$ cat src/rtl/score_display_pkg.sv
// Shared types, segment constants and the BCD nibble adjust
// for the sequential score display.
`timescale 1ns/1ps
package score_display_pkg;
    typedef enum logic [1:0] {IDLE, SHIFT, LOAD} state_t;

    localparam logic [6:0] SEG_BLANK = 7'h7F;
    localparam logic [6:0] SEG_DASH  = 7'b0111111;
    localparam logic [6:0] SEG_ZERO  = 7'b1000000;

    function automatic logic [3:0] add3(input logic [3:0] n);
        return (n >= 4'd5) ? n + 4'd3 : n;
    endfunction
endpackage

$ cat src/rtl/score_display_if.sv
// Request/result bundle between the score counter and the display.
`timescale 1ns/1ps
interface score_display_if #(
    parameter int WIDTH  = 16,
    parameter int DIGITS = 3
);
    import score_display_pkg::*;

    logic                  start;
    logic [WIDTH-1:0]      value;
    logic                  busy;
    logic                  done;
    logic                  overflow;
    logic [7*DIGITS-1:0]   hex;

    modport master (
        output start, value,
        input  busy, done, overflow, hex
    );

    modport slave (
        input  start, value,
        output busy, done, overflow, hex
    );
endinterface

$ cat src/rtl/score_display_seq_seg7.sv
// BCD to active-low seven-segment decoder {g,f,e,d,c,b,a}.
`timescale 1ns/1ps
module seg7
    import score_display_pkg::*;
(
    input  logic [3:0] bcd,
    output logic [6:0] leds
);
    always_comb begin
        leds = SEG_BLANK;
        case (bcd)
            4'd0: leds = 7'b1000000;
            4'd1: leds = 7'b1111001;
            4'd2: leds = 7'b0100100;
            4'd3: leds = 7'b0110000;
            4'd4: leds = 7'b0011001;
            4'd5: leds = 7'b0010010;
            4'd6: leds = 7'b0000010;
            4'd7: leds = 7'b1111000;
            4'd8: leds = 7'b0000000;
            4'd9: leds = 7'b0010000;
            default: leds = SEG_BLANK;
        endcase
    end
endmodule

$ cat src/rtl/score_display_seq.sv
// Iterative double-dabble score converter driving DIGITS
// registered seven-segment displays, with a one-deep pending slot.
`timescale 1ns/1ps
module score_display_seq
    import score_display_pkg::*;
#(
    parameter int WIDTH         = 16,
    parameter int DIGITS        = 3,
    parameter bit BLANK_LEADING = 1'b1
) (
    input  logic           clk,
    input  logic           reset_n,
    score_display_if.slave bus
);
    localparam int BW = 4 * DIGITS;
    localparam int CW = $clog2(WIDTH + 1);

    function automatic logic [7*DIGITS-1:0] reset_hex();
        logic [7*DIGITS-1:0] h;
        h = {DIGITS{BLANK_LEADING ? SEG_BLANK : SEG_ZERO}};
        h[6:0] = SEG_ZERO;
        return h;
    endfunction

    localparam logic [7*DIGITS-1:0] HEX_RST = reset_hex();

    state_t              state, state_nxt;
    logic [WIDTH-1:0]    bin, pend, launch_val;
    logic                pend_vld, launch, sticky;
    logic [BW-1:0]       bcd, bcd_adj;
    logic [CW-1:0]       cnt;
    logic [6:0]          dec [DIGITS];
    logic [7*DIGITS-1:0] seg_nxt, hex_q;
    logic                ovf_q, done_q, lead;

    always_ff @(posedge clk or negedge reset_n) begin
        if (!reset_n) state <= IDLE;
        else          state <= state_nxt;
    end

    // A start seen in LOAD bypasses the pending slot and launches at once.
    always_comb begin
        state_nxt  = state;
        launch     = 1'b0;
        launch_val = bus.value;
        unique case (state)
            IDLE: begin
                if (bus.start) begin
                    state_nxt = SHIFT;
                    launch    = 1'b1;
                end
            end
            SHIFT: begin
                if (cnt == CW'(1)) state_nxt = LOAD;
            end
            LOAD: begin
                if (bus.start || pend_vld) begin
                    state_nxt  = SHIFT;
                    launch     = 1'b1;
                    launch_val = bus.start ? bus.value : pend;
                end else begin
                    state_nxt = IDLE;
                end
            end
            default: state_nxt = IDLE;
        endcase
    end

    always_comb begin
        bcd_adj = '0;
        for (int i = 0; i < DIGITS; i++)
            bcd_adj[4*i +: 4] = add3(bcd[4*i +: 4]);
    end

    for (genvar g = 0; g < DIGITS; g++) begin : g_dig
        seg7 u_seg7 (
            .bcd  (bcd[4*g +: 4]),
            .leds (dec[g])
        );
    end

    // lead stays set while every digit above i is zero.
    always_comb begin
        seg_nxt = '0;
        lead    = 1'b1;
        for (int i = DIGITS - 1; i >= 0; i--) begin
            if (sticky)
                seg_nxt[7*i +: 7] = SEG_DASH;
            else if (BLANK_LEADING && i > 0 && lead && bcd[4*i +: 4] == 4'd0)
                seg_nxt[7*i +: 7] = SEG_BLANK;
            else
                seg_nxt[7*i +: 7] = dec[i];
            if (bcd[4*i +: 4] != 4'd0) lead = 1'b0;
        end
    end

    always_ff @(posedge clk or negedge reset_n) begin
        if (!reset_n) begin
            bin      <= '0;
            bcd      <= '0;
            cnt      <= '0;
            sticky   <= 1'b0;
            pend     <= '0;
            pend_vld <= 1'b0;
            hex_q    <= HEX_RST;
            ovf_q    <= 1'b0;
            done_q   <= 1'b0;
        end else begin
            done_q <= 1'b0;
            if (launch) begin
                bin    <= launch_val;
                bcd    <= '0;
                sticky <= 1'b0;
                cnt    <= CW'(WIDTH);
            end else if (state == SHIFT) begin
                {bcd, bin} <= {bcd_adj, bin} << 1;
                sticky     <= sticky | bcd_adj[BW-1];
                cnt        <= cnt - CW'(1);
            end
            if (state == LOAD) begin
                hex_q    <= seg_nxt;
                ovf_q    <= sticky;
                done_q   <= 1'b1;
                pend_vld <= 1'b0;
            end else if (bus.start && state != IDLE) begin
                pend     <= bus.value;
                pend_vld <= 1'b1;
            end
        end
    end

    assign bus.busy     = (state != IDLE);
    assign bus.done     = done_q;
    assign bus.overflow = ovf_q;
    assign bus.hex      = hex_q;
endmodule

$ cat src/flat_wrapper.sv
// flat-port wrapper written by rule: the top's interface ports become plain ports
module score_display_seq_flat import score_display_pkg::*;
#(
    parameter int WIDTH         = 16,
    parameter int DIGITS        = 3,
    parameter bit BLANK_LEADING = 1'b1
)
  (clk, reset_n, bus_start, bus_value, bus_busy, bus_done, bus_overflow, bus_hex);
  score_display_if #(.WIDTH(WIDTH), .DIGITS(DIGITS)) bus_i ();
  input  logic clk;
  input  logic reset_n;
  input wire logic [$bits(bus_i.start)-1:0] bus_start;
  input wire logic [$bits(bus_i.value)-1:0] bus_value;
  output wire logic [$bits(bus_i.busy)-1:0] bus_busy;
  output wire logic [$bits(bus_i.done)-1:0] bus_done;
  output wire logic [$bits(bus_i.overflow)-1:0] bus_overflow;
  output wire logic [$bits(bus_i.hex)-1:0] bus_hex;
  assign bus_i.start = bus_start;
  assign bus_i.value = bus_value;
  assign bus_busy = bus_i.busy;
  assign bus_done = bus_i.done;
  assign bus_overflow = bus_i.overflow;
  assign bus_hex = bus_i.hex;
  score_display_seq #(.WIDTH(WIDTH), .DIGITS(DIGITS), .BLANK_LEADING(BLANK_LEADING)) u_core (.clk(clk), .reset_n(reset_n), .bus(bus_i));
endmodule
$ cat config.mk
export PLATFORM = asap7
export DESIGN_NAME = score_display_seq_flat
export DESIGN_NICKNAME = d
export VERILOG_FILES = /design/src/rtl/score_display_pkg.sv /design/src/rtl/score_display_if.sv /design/src/rtl/score_display_seq_seg7.sv /design/src/rtl/score_display_seq.sv /design/src/flat_wrapper.sv
export SDC_FILE = /design/constraint.sdc
export NUM_CORES = 1
export LEC_CHECK = 0
export CAP_MARGIN = 20
export CORE_MARGIN = 1
export CORE_UTILIZATION = 35
export CORNER = WC
export DETAILED_ROUTE_END_ITERATION = 10
export DONT_BUFFER_PORTS = 1
export SLEW_MARGIN = 20
export SYNTH_ARGS = -nofsm -noshare
export SYNTH_HDL_FRONTEND = slang
export SYNTH_SLANG_ARGS = --single-unit
$ cat constraint.sdc
# times in ps, capacitances in fF
create_clock -name clk -period 920 [get_ports clk]
set_input_delay 46 -clock clk [delete_from_list [all_inputs] [get_ports clk]]
set_output_delay 46 -clock clk [all_outputs]
set_load 5 [all_outputs]
After elaboration in Yosys (flattened, before gate mapping). Memory sizes are Yosys's and may differ from the RTL's. Index checks and enable logic that the tools add are counted.

Muxes and demuxes: 30. Bitwise operators: 2. Reductions and logical operators: 12. $lt $le $gt $ge: 3. Div/mod/pow operators: 0. Eq/ne operators: 5. Add/subtract/negate cells: 4. Multipliers: 0. Shift-type cells: 0.

Operator list (number): $mux 16 (5); $mux 7 (5); $mux 12 (2); $add 4x2->4 const B (3); $ge 4x3->1 const B (3); $mux 4 (3); $mux 5 (2); $mux 1 (9); $logic_not 4->1 (2); $pmux 2 s3 (1); $reduce_bool 2->1 (3); $eq 5x1->1 const B (1); $sub 5x1->5 const B (1); $mux 2 (2); $reduce_and 2->1 (2); $reduce_bool 4->1 (1); $eq 2x1->1 const B (1); $eq 2x2->1 const B (1); $logic_and 1x1->1 (2); $logic_not 2->1 (1); $ne 2x1->1 const B (1); $ne 2x2->1 const B (1); $pmux 1 s2 (1); $logic_or 1x1->1 (1); other kinds (2) (2).

Input bits: 19. Latch bits: 0. Memory bits (read-only): 336. Output and inout port bits: 24. Logic and storage cells: 69. Memory bits (writable): 0. Flip-flop bits (word level): 76. Memories: 3.

Memories: (no name shown) (words 16, width 7, rd ports 1, clocked after Yosys merged registers in 0, wr ports 0, RTL line score_display_seq_seg7.sv:11) `case (bcd)`; (no name shown) (words 16, width 7, rd ports 1, clocked after Yosys merged registers in 0, wr ports 0, RTL line score_display_seq_seg7.sv:11); (no name shown) (words 16, width 7, rd ports 1, clocked after Yosys merged registers in 0, wr ports 0, RTL line score_display_seq_seg7.sv:11).

Depth between registers and ports, before layout. Gate-level depths: netlist of run 1.

Word-level depth: 5. Mapped depth: 6.

Cells and area by module. A second synthesis of run 1 with hierarchy kept.

Cell total of the unflattened synthesis: 477. Area, all modules: 65.639 um^2.

Modules (own cells, without submodules): score_display_seq (times used 1, sequential area each 28.810 um^2, area each 58.276 um^2, cells each 403); seg7 (u_core.g_dig[0].u_seg7) (times used 1, sequential area each 0.000 um^2, area each 2.843 um^2, cells each 25); seg7 (u_core.g_dig[2].u_seg7) (times used 1, sequential area each 0.000 um^2, area each 2.377 um^2, cells each 26); seg7 (u_core.g_dig[1].u_seg7) (times used 1, sequential area each 0.000 um^2, area each 2.143 um^2, cells each 23).

Worst setup path before layout of run 1. OpenSTA, ideal clock, no wires.

Path kind: reg2reg. Start: register u_core.state[1]. End: register u_core.bin[1]. Setup slack: 571.4 ps. Path buffers: 2. Cell stages (with the launch flop): 7. Period minus slack after synthesis: 348.6 ps. Arrival: 313.0 ps. Library setup time: 35.7 ps. Data required time: 884.3 ps. Path through: DFFASRHQNx1 > BUFx12f > NOR2x2 > OAI21x1 > BUFx6f > NAND2x2 > OA222x2.

Longest elaborated chain between the ends: 3. Elaborated cells between the ends (all ways): 7. Classes of those cells: eq/ne (2); mux (3); reduce/logical (2).

Ends and longest elaborated chain: from (decl) (RTL line score_display_seq.sv:27) `state_t state, state_nxt;`; from (signal assigned) (RTL line score_display_seq.sv:38) `else state <= state_nxt;`; $eq 2x2->1 or $logic_not 2->1 (tied branches) (RTL line score_display_seq.sv:46) `unique case (state)`; $pmux 1 s2 or $mux 16 (tied branches) (RTL line score_display_seq.sv:46); $mux 16 or $reduce_bool 2->1 (tied branches); to (signal assigned) (RTL line score_display_seq.sv:111) `bin <= launch_val;`; to (signal assigned) (RTL line score_display_seq.sv:116) `{bcd, bin} <= {bcd_adj, bin} << 1;`; to (decl) (RTL line score_display_seq.sv:28) `logic [WIDTH-1:0] bin, pend, launch_val;`.

Parallel ways exist; a longest one is shown, timed or not. A chain may end at the register's enable or synchronous reset.

Final worst setup path of run 1.
Start: register u_core.state[0]. End: register u_core.ovf_q, in the netlist u_core.bus.overflow.

Longest elaborated chain between the ends: 1.

Ends and longest elaborated chain: $eq 2x2->1 (RTL line score_display_seq.sv:120) `if (state == LOAD) begin`; to (signal assigned) (RTL line score_display_seq.sv:122) `ovf_q <= sticky;`; to (decl) (RTL line score_display_seq.sv:34) `logic ovf_q, done_q, lead;`.

No other way between the ends.

==> reports/metrics.yaml, run 1 <==
vias: 4175
num_rows: 48
min_period_ps: 511.6
syn2layout_area_growth_pct: 11.60
ys_warn_count: 1
clock_latency_ps: 92
placed_cells: 554
clockRootBuffer: "BUFx4"
regToRegSetupSlack_ps: 408
setup_tns_ps: 0
power_density_mw_per_mm2: 5664
via_per_inst: 6.889
track_usage: 0.06076
path_class: "flip-flop to flip-flop"
cts_buffer_depth: 2
port_buffers: 0
grt_setup_unrepaired: "no"
worstRegToRegCells: 4
die_w_um: 15.26
drtIter0Drc: 60
drive_above_1_share: 0.2490
endpoint_kind: "flip-flop"
cts-buffers-inserted: 9
path_delay_family: "simple AND/OR/NAND/NOR gates"
grt_pass1_wl_um: 1805
status: "finished, final reports clean"
max_cap_violations: 0
routed_wl_um: 1141
cp_max_fo: 19
ir_worst_vdd_v: 0.001320
clkSinkCount: 76
hold_ws_ps: 4.334
cp_common_cell: "NAND2x2"
overflow: 0
post-route-drc-count: 0
synthCells: 417
clock_skew_ps: 6.151
rr_endpoint: "u_core.bus.overflow"
ant_nets: 0
power_w: 0.0003892
finalHoldViolCount: 0
critical_path_cell_count: 4
start_util: 0.3591
critPathMaxStageDelay_ps: 185
dieArea_um2: 233.0
leakagePower_nw: 594.7
dpl.hpwl_um: 737.7
ys_seq_area_frac: 0.4679
route.m4.wl_um: 127
wl_m2_um: 465
tightest_slew_ps: 246.8
clk_pin_slew_ps: 33
critPathCapture: "u_core.bus.overflow"
fin_nets: 525
drt_first_pass_iters: 4
wl_m3_um: 535
r2r_start: "u_core.state[0]"
grt_pass1_vias: 3610
routabilityCongestion: 0.5540
drv_slew: 0
hp-class: "input pin to flip-flop"
critPathLaunch: "u_core.state[0]"
core_um2: 171.5
die_h_um: 15.26
synth_ff_type: "DFFASRHQNx1"
required_ps: 982
tritoncts: "built"
synth_area_per_cell_um2: 0.1477
layoutNonFillerInstCount: 606
cp-start-kind: "flip-flop"
grt_start_max_net_pins: 77
crit_buf_inv: 1
wl_per_cell_um: 1.883
path_cells: "NAND2x2 > INVx4 > NAND2x2 > OA21x2"
synth-async-reset-ratio: 1.000
fin_crit_sh: 0.5561
diodes: 0
ios: 43
crit_slowest_cell: "DFFASRHQNx1"
ys_types: 37
ys_seq_elements: 76
final-setup-viol-count: 0
max_slew_margin: 0.2286
htreeDepth: 3
clock.fmax_mhz: 1955
arrival_ps: 574
netlist_area_um2: 61.57
-- layout make-up --
type | instances | area, um2
Timing Repair Buffer | 38 | 2.872
Clock buffer | 15 | 1.823
Fill cell | 834 | 102.7
Multi-Input combinational cell | 240 | 26.14
Sequential cell | 76 | 28.81
Tap cell | 96 | 2.799
Inverter | 65 | 2.945
Tie cell | 76 | 3.324
-- layer usage --
metal / up-vias / GRT usage / share of wire
M7: - / 0 / 0
M6: 0 / 0 / 0
M5: 4 / 0.01072 / 0.011
M4: 19 / 0.02439 / 0.11
M3: 263 / 0.1131 / 0.47
M2: 2352 / 0.1498 / 0.41
M1: 1537 / - / -
-- cells in the final DEF, fill, tap and decap left out --
master | synthesis | routed
INVx1 | 63 | 63
INVx4 | 1 | 1
XNOR2x2 | 5 | 5
MAJx2 | 2 | 2
XOR2x2 | 5 | 5
AO221x1 | 1 | 1
AO21x1 | 48 | 48
AO32x1 | 15 | 15
BUFx8 | 0 | 3
BUFx2 | 19 | 39
AO33x2 | 1 | 1
OA222x2 | 5 | 5
OAI21x1 | 4 | 4
OR2x2 | 6 | 6
TIEHIx1 | 1 | 76
AND2x4 | 2 | 2
OA21x2 | 16 | 16
OR4x1 | 8 | 8
NAND2x2 | 4 | 4
INVx5 | 1 | 1
DFFASRHQNx1 | 76 | 76
AOI22x1 | 16 | 16
AND4x1 | 5 | 5
AOI21x1 | 4 | 4
BUFx10 | 0 | 2
AND2x2 | 9 | 9
BUFx4 | 0 | 9
OR3x1 | 4 | 4
NOR2x2 | 1 | 1
NOR2x1 | 28 | 28
AND3x1 | 13 | 13
AND4x2 | 1 | 1
OAI22x1 | 7 | 7
OA211x2 | 7 | 7
AO222x2 | 8 | 8
NAND2x1 | 15 | 15
-- metrics by stage --
step	worst slack [ps]	util	instance area, um2
final	408.4	0.4008	68.72
after global routing	396.6	0.4008	68.72
after CTS	417.8	0.3999	68.57
after detailed placement	422.5	0.3738	64.09
after global placement	428.8	0.3738	64.09
after floorplan	571.4	-	64.85
-- sequential cells by signal (all words and copies together), names as in the netlist --
| register | cells |
|---|---|
| u_core.bcd | 12 |
| u_core.bin | 16 |
| u_core.bus.done | 1 |
| u_core.bus.hex | 21 |
| u_core.bus.overflow | 1 |
| u_core.cnt | 5 |
| u_core.pend | 16 |
| u_core.pend_vld | 1 |
| u_core.state | 2 |
| u_core.sticky | 1 |
-- where the power goes --
group	switching [W]	internal, W	leakage, nW
registers	0.0000363	0.000119	189
logic	0.0000900	0.0000910	374
clock network	0.0000246	0.0000282	31.8
-- cells by family after synthesis --
kind of cell / after synthesis / synth area share
compound gates: 132 / 0.2477
buf+inv: 100 / 0.1068
simple gates: 96 / 0.1466
flops: 76 / 0.4679
xor+xnor: 10 / 0.02605
fa+ha+maj: 2 / 0.004262
other cells: 1 / 0.0007104
-- worst reg2reg max path, delay by kind of cell, from the launching register on --
kind,cells,stage delay [ps]
AND/OR/NAND/NOR,2,195
AO/OA/AOI/OAI,1,40
buffers and inverters,1,64
flip-flops,1,185
-- timing repair --
| item | CTS | global route |
|---|---|---|
| hold endpoints to repair | 103 | 7 |
| hold buffers | 35 | 2 |
| setup buffers | 0 | 0 |
-- synthesized netlist by cell type, types with 6 or more instances --
cell type / instances / area (um2)
AND2x2: 9 / 0.7873
OAI22x1: 7 / 1.021
INVx1: 63 / 2.756
OR4x1: 8 / 0.8165
AO21x1: 48 / 4.199
AOI22x1: 16 / 2.333
NOR2x1: 28 / 2.449
AND3x1: 13 / 1.137
BUFx2: 19 / 1.385
OR2x2: 6 / 0.5249
OA211x2: 7 / 0.8165
AO32x1: 15 / 1.750
OA21x2: 16 / 1.633
AO222x2: 8 / 1.400
DFFASRHQNx1: 76 / 28.81
BUFx3: 7 / 0.6124
NAND2x1: 15 / 1.312
-- worst min path at each step --
stage	startpoint	endpoint	cells after the start
detailed placement	reset_n	u_core.bus.hex[7]	0
global placement	reset_n	u_core.bus.hex[7]	0
floorplan	reset_n	u_core.bus.hex[10]	0
finish	bus_value[6]	u_core.bin[6]	2
CTS	reset_n	u_core.bus.hex[5]	2
global route	bus_value[3]	u_core.pend[3]	3
Note: power is estimated with default switching activity, not from simulation.
==> inputs of run 2 (changes only) <==
- clock period: 920 -> 440 ps (I/O delays scaled with it)
==> run 2 against run 1 <==
Effect of this change: sequential power increased by 99%; global-route usage increased by 0.32 points; combinational power increased by 120%; core utilization increased by 1.3 points; sequential share of layout area decreased by 1.3 points; clock skew increased by 0.092 ps; critical path depth increased by 1; flip-flop and latch count unchanged; non-clock buffer count increased by 31; clock power increased by 95%; final cell count increased by 5.3%; final area increased by 3.3%; largest cell class unchanged.
==> reports/metrics.yaml, run 2 (same netlist as run 1, synthesis figures left out) <==
min_path_cells: 4
fin_crit_sh: 0.9441
routabilityCongestion: 0.5432
syn2layout_area_growth_pct: 15.25
critPathMaxStageDelay_ps: 146
dieArea_um2: 233.0
fillCellCount: 863
leakagePower_nw: 628.9
status: "finished, final reports clean"
tightest_slew_ps: 186.8
max_cap_violations: 0
grt_pass1_vias: 3879
clock.fmax_mhz: 2407
port_buffers: 0
dpl.hpwl_um: 801.9
post-route-drc-count: 0
ios: 43
num_rows: 48
hp-class: "input pin to flip-flop"
power_density_mw_per_mm2: 11530
path_cells: "INVx5 > NAND2x2 > BUFx2 > AO21x1 > AO32x1"
path_class: "flip-flop to flip-flop"
clock_latency_ps: 94
core_um2: 171.5
cts-buffers-inserted: 9
power_w: 0.0008180
wl_per_cell_um: 1.826
min_period_ps: 415.4
routed_wl_um: 1165
track_usage: 0.06394
drive_above_1_share: 0.2952
via_per_inst: 6.578
fin_nets: 556
die_h_um: 15.26
endpoint_kind: "flip-flop"
required_ps: 505
largest_reg_flops: 21
clockRootBuffer: "BUFx4"
ir_worst_vdd_v: 0.002517
clkSinkCount: 76
grt_setup_unrepaired: "no"
start_util: 0.3591
clock_skew_ps: 6.243
tritoncts: "built"
arrival_ps: 481
drt_first_pass_iters: 3
setup_tns_ps: 0
multi_input_comb_area_um2: 26.14
worstRegToRegCells: 5
regArea_um2: 28.81
cts_buffer_depth: 2
clk_pin_slew_ps: 35
ant_nets: 0
vias: 4197
final_cell_mix: "DFFASRHQNx1, TIEHIx1, BUFx2"
cp_max_fo: 13
finalHoldViolCount: 0
max_slew_margin: 0.4161
die_w_um: 15.26
final-setup-viol-count: 0
overflow: 0
grt_start_max_net_pins: 77
htreeDepth: 3
cp-start-kind: "flip-flop"
crit_slowest_cell: "DFFASRHQNx1"
drv_slew: 0
grt_pass1_wl_um: 1890
drtIter0Drc: 129
diodes: 0
==> run 2: cell types whose count changed in the layout (fill, tap and decap cells not counted) <==
cell   previous run  this run
BUFx2            39        69
BUFx8             3         2
INVx1            63        62
INVx2             0         1
INVx3             0         3
==> run 2: what timing repair did <==
action                                 4_1_cts  5_1_grt
setup buffers                                0        0
hold buffers                                52        1
setup endpoints to repair                    0       16
endpoints found under the hold margin      115        7
==> run 2: layout make-up <==
cell class                 count  share of cell area
sequential                    76              0.4060
multi-input combinational    240              0.3684
timing repair buffer          69             0.07376
tie                           76             0.04685
inverter                      65             0.04171
tap                           96             0.03945
clock buffer                  13             0.02075
clock inverter                 3            0.003082
==> run 2: worst max-delay path: cells and delay by family, from the launching register on <==
| kind | cells | cell delay [ps] |
|---|---|---|
| AND/OR/NAND/NOR | 1 | 56 |
| buffers and inverters | 2 | 112 |
| AO/OA/AOI/OAI | 2 | 71 |
| flip-flops | 1 | 146 |
==> run 2: metrics by stage <==
step | setup WS, ps | area (um2) | hold WS (ps) | util | std cells
5_1_grt | 16.04 | 70.96 | 2.424 | 0.4139 | 638
2_1_floorplan | 91.37 | 64.85 | -20.84 | - | 492
3_3_place_gp | 24.03 | 65.19 | -10.08 | 0.3802 | 569
3_5_place_dp | 17.33 | 65.19 | -11.74 | 0.3802 | 569
4_1_cts | 12.02 | 70.87 | 1.595 | 0.4134 | 637
6_report | 24.61 | 70.96 | 9.036 | 0.4139 | 638
==> run 2: worst paths after layout <==
path / slack [ps] / endpoint / from
max in group asynchronous: 339 / u_core.bus.hex[6] / reset_n
setup reg to reg: 25 / u_core.bcd[7] / u_core.state[0]
min in group asynchronous: 22 / u_core.bus.overflow / reset_n
hold reg to reg: 83 / u_core.bus.hex[18] / u_core.bus.hex[18]
hold / removal: 9 / u_core.pend[7] / bus_value[7]
setup / recovery: 25 / u_core.bcd[7] / u_core.state[0]
==> run 2: where the power goes <==
| group | internal, W | switching [W] |
|---|---|---|
| combinational | 0.000198 | 0.000207 |
| clock | 0.0000492 | 0.0000541 |
| sequential | 0.000248 | 0.0000612 |
| total | 0.000495 | 0.000323 |
==> run 2: layer usage <==
metal  wire length, um  share of wire  vias to the layer above  track usage
M7                   0              0                        -            0
M6                   0              0                        0            0
M5                  15          0.013                        0      0.01448
M4                 107          0.092                       19      0.02748
M3                 559           0.48                      198       0.1214
M2                 482           0.41                     2380       0.1502
M1                   -              -                     1600            -
==> inputs of run 3 (changes only) <==
- CORE_ASPECT_RATIO: default -> 1.25
==> run 3 against run 2 <==
Effect of this change: global-route usage shrank 0.12 points; sequential share of layout area down 0.29 points; total power shrank 0.74%; hold slack got worse by 3.5 ps; combinational power is 1% lower; final area up 0.72%; die area is 0.15% higher; register-to-register slack better by 29 ps; largest power group unchanged; maximum frequency rose by 7.6%.
==> reports/metrics.yaml, run 3 (same netlist as run 1, synthesis figures left out) <==
path_cells: "BUFx6f > NOR2x2 > OAI21x1 > BUFx3 > AO21x1 > AO32x1"
cp_max_fo: 19
setup_tns_ps: 0
grt_start_max_net_pins: 76
wl_m3_um: 595
drtIter0Drc: 130
drt_first_pass_iters: 3
share_seq_of_total_power: 0.384
cts-buffers-inserted: 9
port_buffers: 0
drive_above_1_share: 0.2972
dieArea_um2: 233.3
tightest_slew_ps: 157.1
p_comb_frac: 0.496
min_path_cells: 4
overflow: 0
hp-class: "input pin to flip-flop"
tritoncts: "built"
ios: 43
status: "finished, final reports clean"
syn2layout_area_growth_pct: 16.08
cts_buffer_depth: 2
htreeDepth: 3
p_switching_w: 0.0003305
wl_m2_um: 455
fin_crit_sh: 0.8772
arrival_ps: 453
fin_nets: 559
leakagePower_nw: 632.7
largest_reg_flops: 21
clock_skew_ps: 6.228
crit_slowest_cell: "DFFASRHQNx1"
multi_input_comb_area_um2: 26.14
clock_latency_ps: 94
worstRegToRegCells: 6
r2r_start: "u_core.state[1]"
path_class: "flip-flop to flip-flop"
diodes: 0
clkSinkCount: 76
grt_setup_unrepaired: "no"
max_cap_violations: 0
fillCellCount: 866
ir_worst_vdd_v: 0.002323
min_to: "u_core.pend[14]"
required_ps: 507
post-route-drc-count: 0
dpl.hpwl_um: 787.8
finalHoldViolCount: 0
ant_nets: 0
core_um2: 172.4
die_w_um: 13.86
clock.fmax_mhz: 2591
power.internal_w: 0.0004808
pwr-share-clk: 0.121
via_per_inst: 6.501
track_usage: 0.06275
critPathMaxStageDelay_ps: 99
power_density_mw_per_mm2: 11360
post_dp_cell_area_um2: 65.49
routed_wl_um: 1167
regArea_um2: 28.81
vias: 4245
rr_endpoint: "u_core.bcd[7]"
min_period_ps: 386.0
drv_slew: 0
routabilityCongestion: 0.5440
start_util: 0.3571
fin_util: 0.4145
final_cell_mix: "DFFASRHQNx1, TIEHIx1, BUFx2"
regToRegSetupSlack_ps: 54
endpoint_kind: "flip-flop"
num_rows: 54
clk_pin_slew_ps: 41
clockRootBuffer: "BUFx4"
wl_per_cell_um: 1.787
swShare: 0.4071
cp-start-kind: "flip-flop"
hold_path.startpoint: "bus_value[14]"
final-setup-viol-count: 0
design_area_um2: 71.47
grt_pass1_vias: 3973
max_slew_margin: 0.5091
grt_pass1_wl_um: 1922
route.m4.wl_um: 95
die_h_um: 16.83
==> run 3: changes by cell type in the layout (fill, tap and decap cells not counted), moves of 2 or more <==
cell,change
INVx6,+2
BUFx10,-2
BUFx3,+2
BUFx2,-2
INVx4,+2
==> run 3: through the flow <==
stage	power (W)	hold slack, ps	worst slack, ps	cells
after floorplan	0.0006819	-20.84	91.37	492
after global placement	0.0006896	-3.568	67.36	579
after detailed placement	0.0006949	-5.476	66.14	579
after CTS	0.0008141	2.508	59.72	651
after global routing	0.0008458	0.6723	41.93	653
final	0.0008120	5.577	54.03	653
==> run 3: worst max path at each step <==
| stage | start | end | slack, ps | cells past startpoint |
|---|---|---|---|---|
| 2_1_floorplan | u_core.state[1] | u_core.bin[1] | 91 | 6 |
| 3_3_place_gp | u_core.state[0] | u_core.bus.hex[3] | 67 | 5 |
| 3_5_place_dp | u_core.state[0] | u_core.bus.hex[3] | 66 | 5 |
| 4_1_cts | u_core.state[0] | u_core.bus.hex[3] | 60 | 5 |
| 5_1_grt | u_core.state[1] | u_core.bcd[7] | 42 | 6 |
| 6_report | u_core.state[1] | u_core.bcd[7] | 54 | 6 |
==> run 3: final cells by class <==
| class | count | area share |
|---|---|---|
| inverters | 65 | 0.04121 |
| multi-input cells | 240 | 0.3658 |
| clock inverters | 7 | 0.008772 |
| well taps | 108 | 0.04406 |
| clock buffers | 9 | 0.01285 |
| repair buffers | 72 | 0.07772 |
| tie cells | 76 | 0.04651 |
| flip-flops and latches | 76 | 0.4031 |
==> run 3: per-layer routing <==
layer  track usage  share of wire
M7               0              0
M2          0.1434           0.39
M6               0              0
M4         0.01709          0.081
M5         0.01654          0.018
M3          0.1292           0.51
==> run 3: power groups by stage <==
stage	combinational [W]	sequential [W]	clock, W
2_1_floorplan	0.000390	0.000292	0
3_3_place_gp	0.000375	0.000315	0
3_5_place_dp	0.000378	0.000317	0
4_1_cts	0.000403	0.000312	0.0000993
5_1_grt	0.000423	0.000317	0.000105
6_report	0.000402	0.000311	0.0000981
==> run 3: repair_timing <==
action                                  4_1_cts  5_1_grt
hold buffers                                 56        2
setup buffers                                 0        0
endpoints found under the setup margin        0        0
hold endpoints to repair                    118        2
==> run 3: critical path, delay by kind of cell, from the launching register on <==
family / cells / cell delay (ps)
buffers and inverters: 2 / 105
and+or+nand+nor: 1 / 24
AOI/OAI and AO/OA: 3 / 124
DFF: 1 / 99
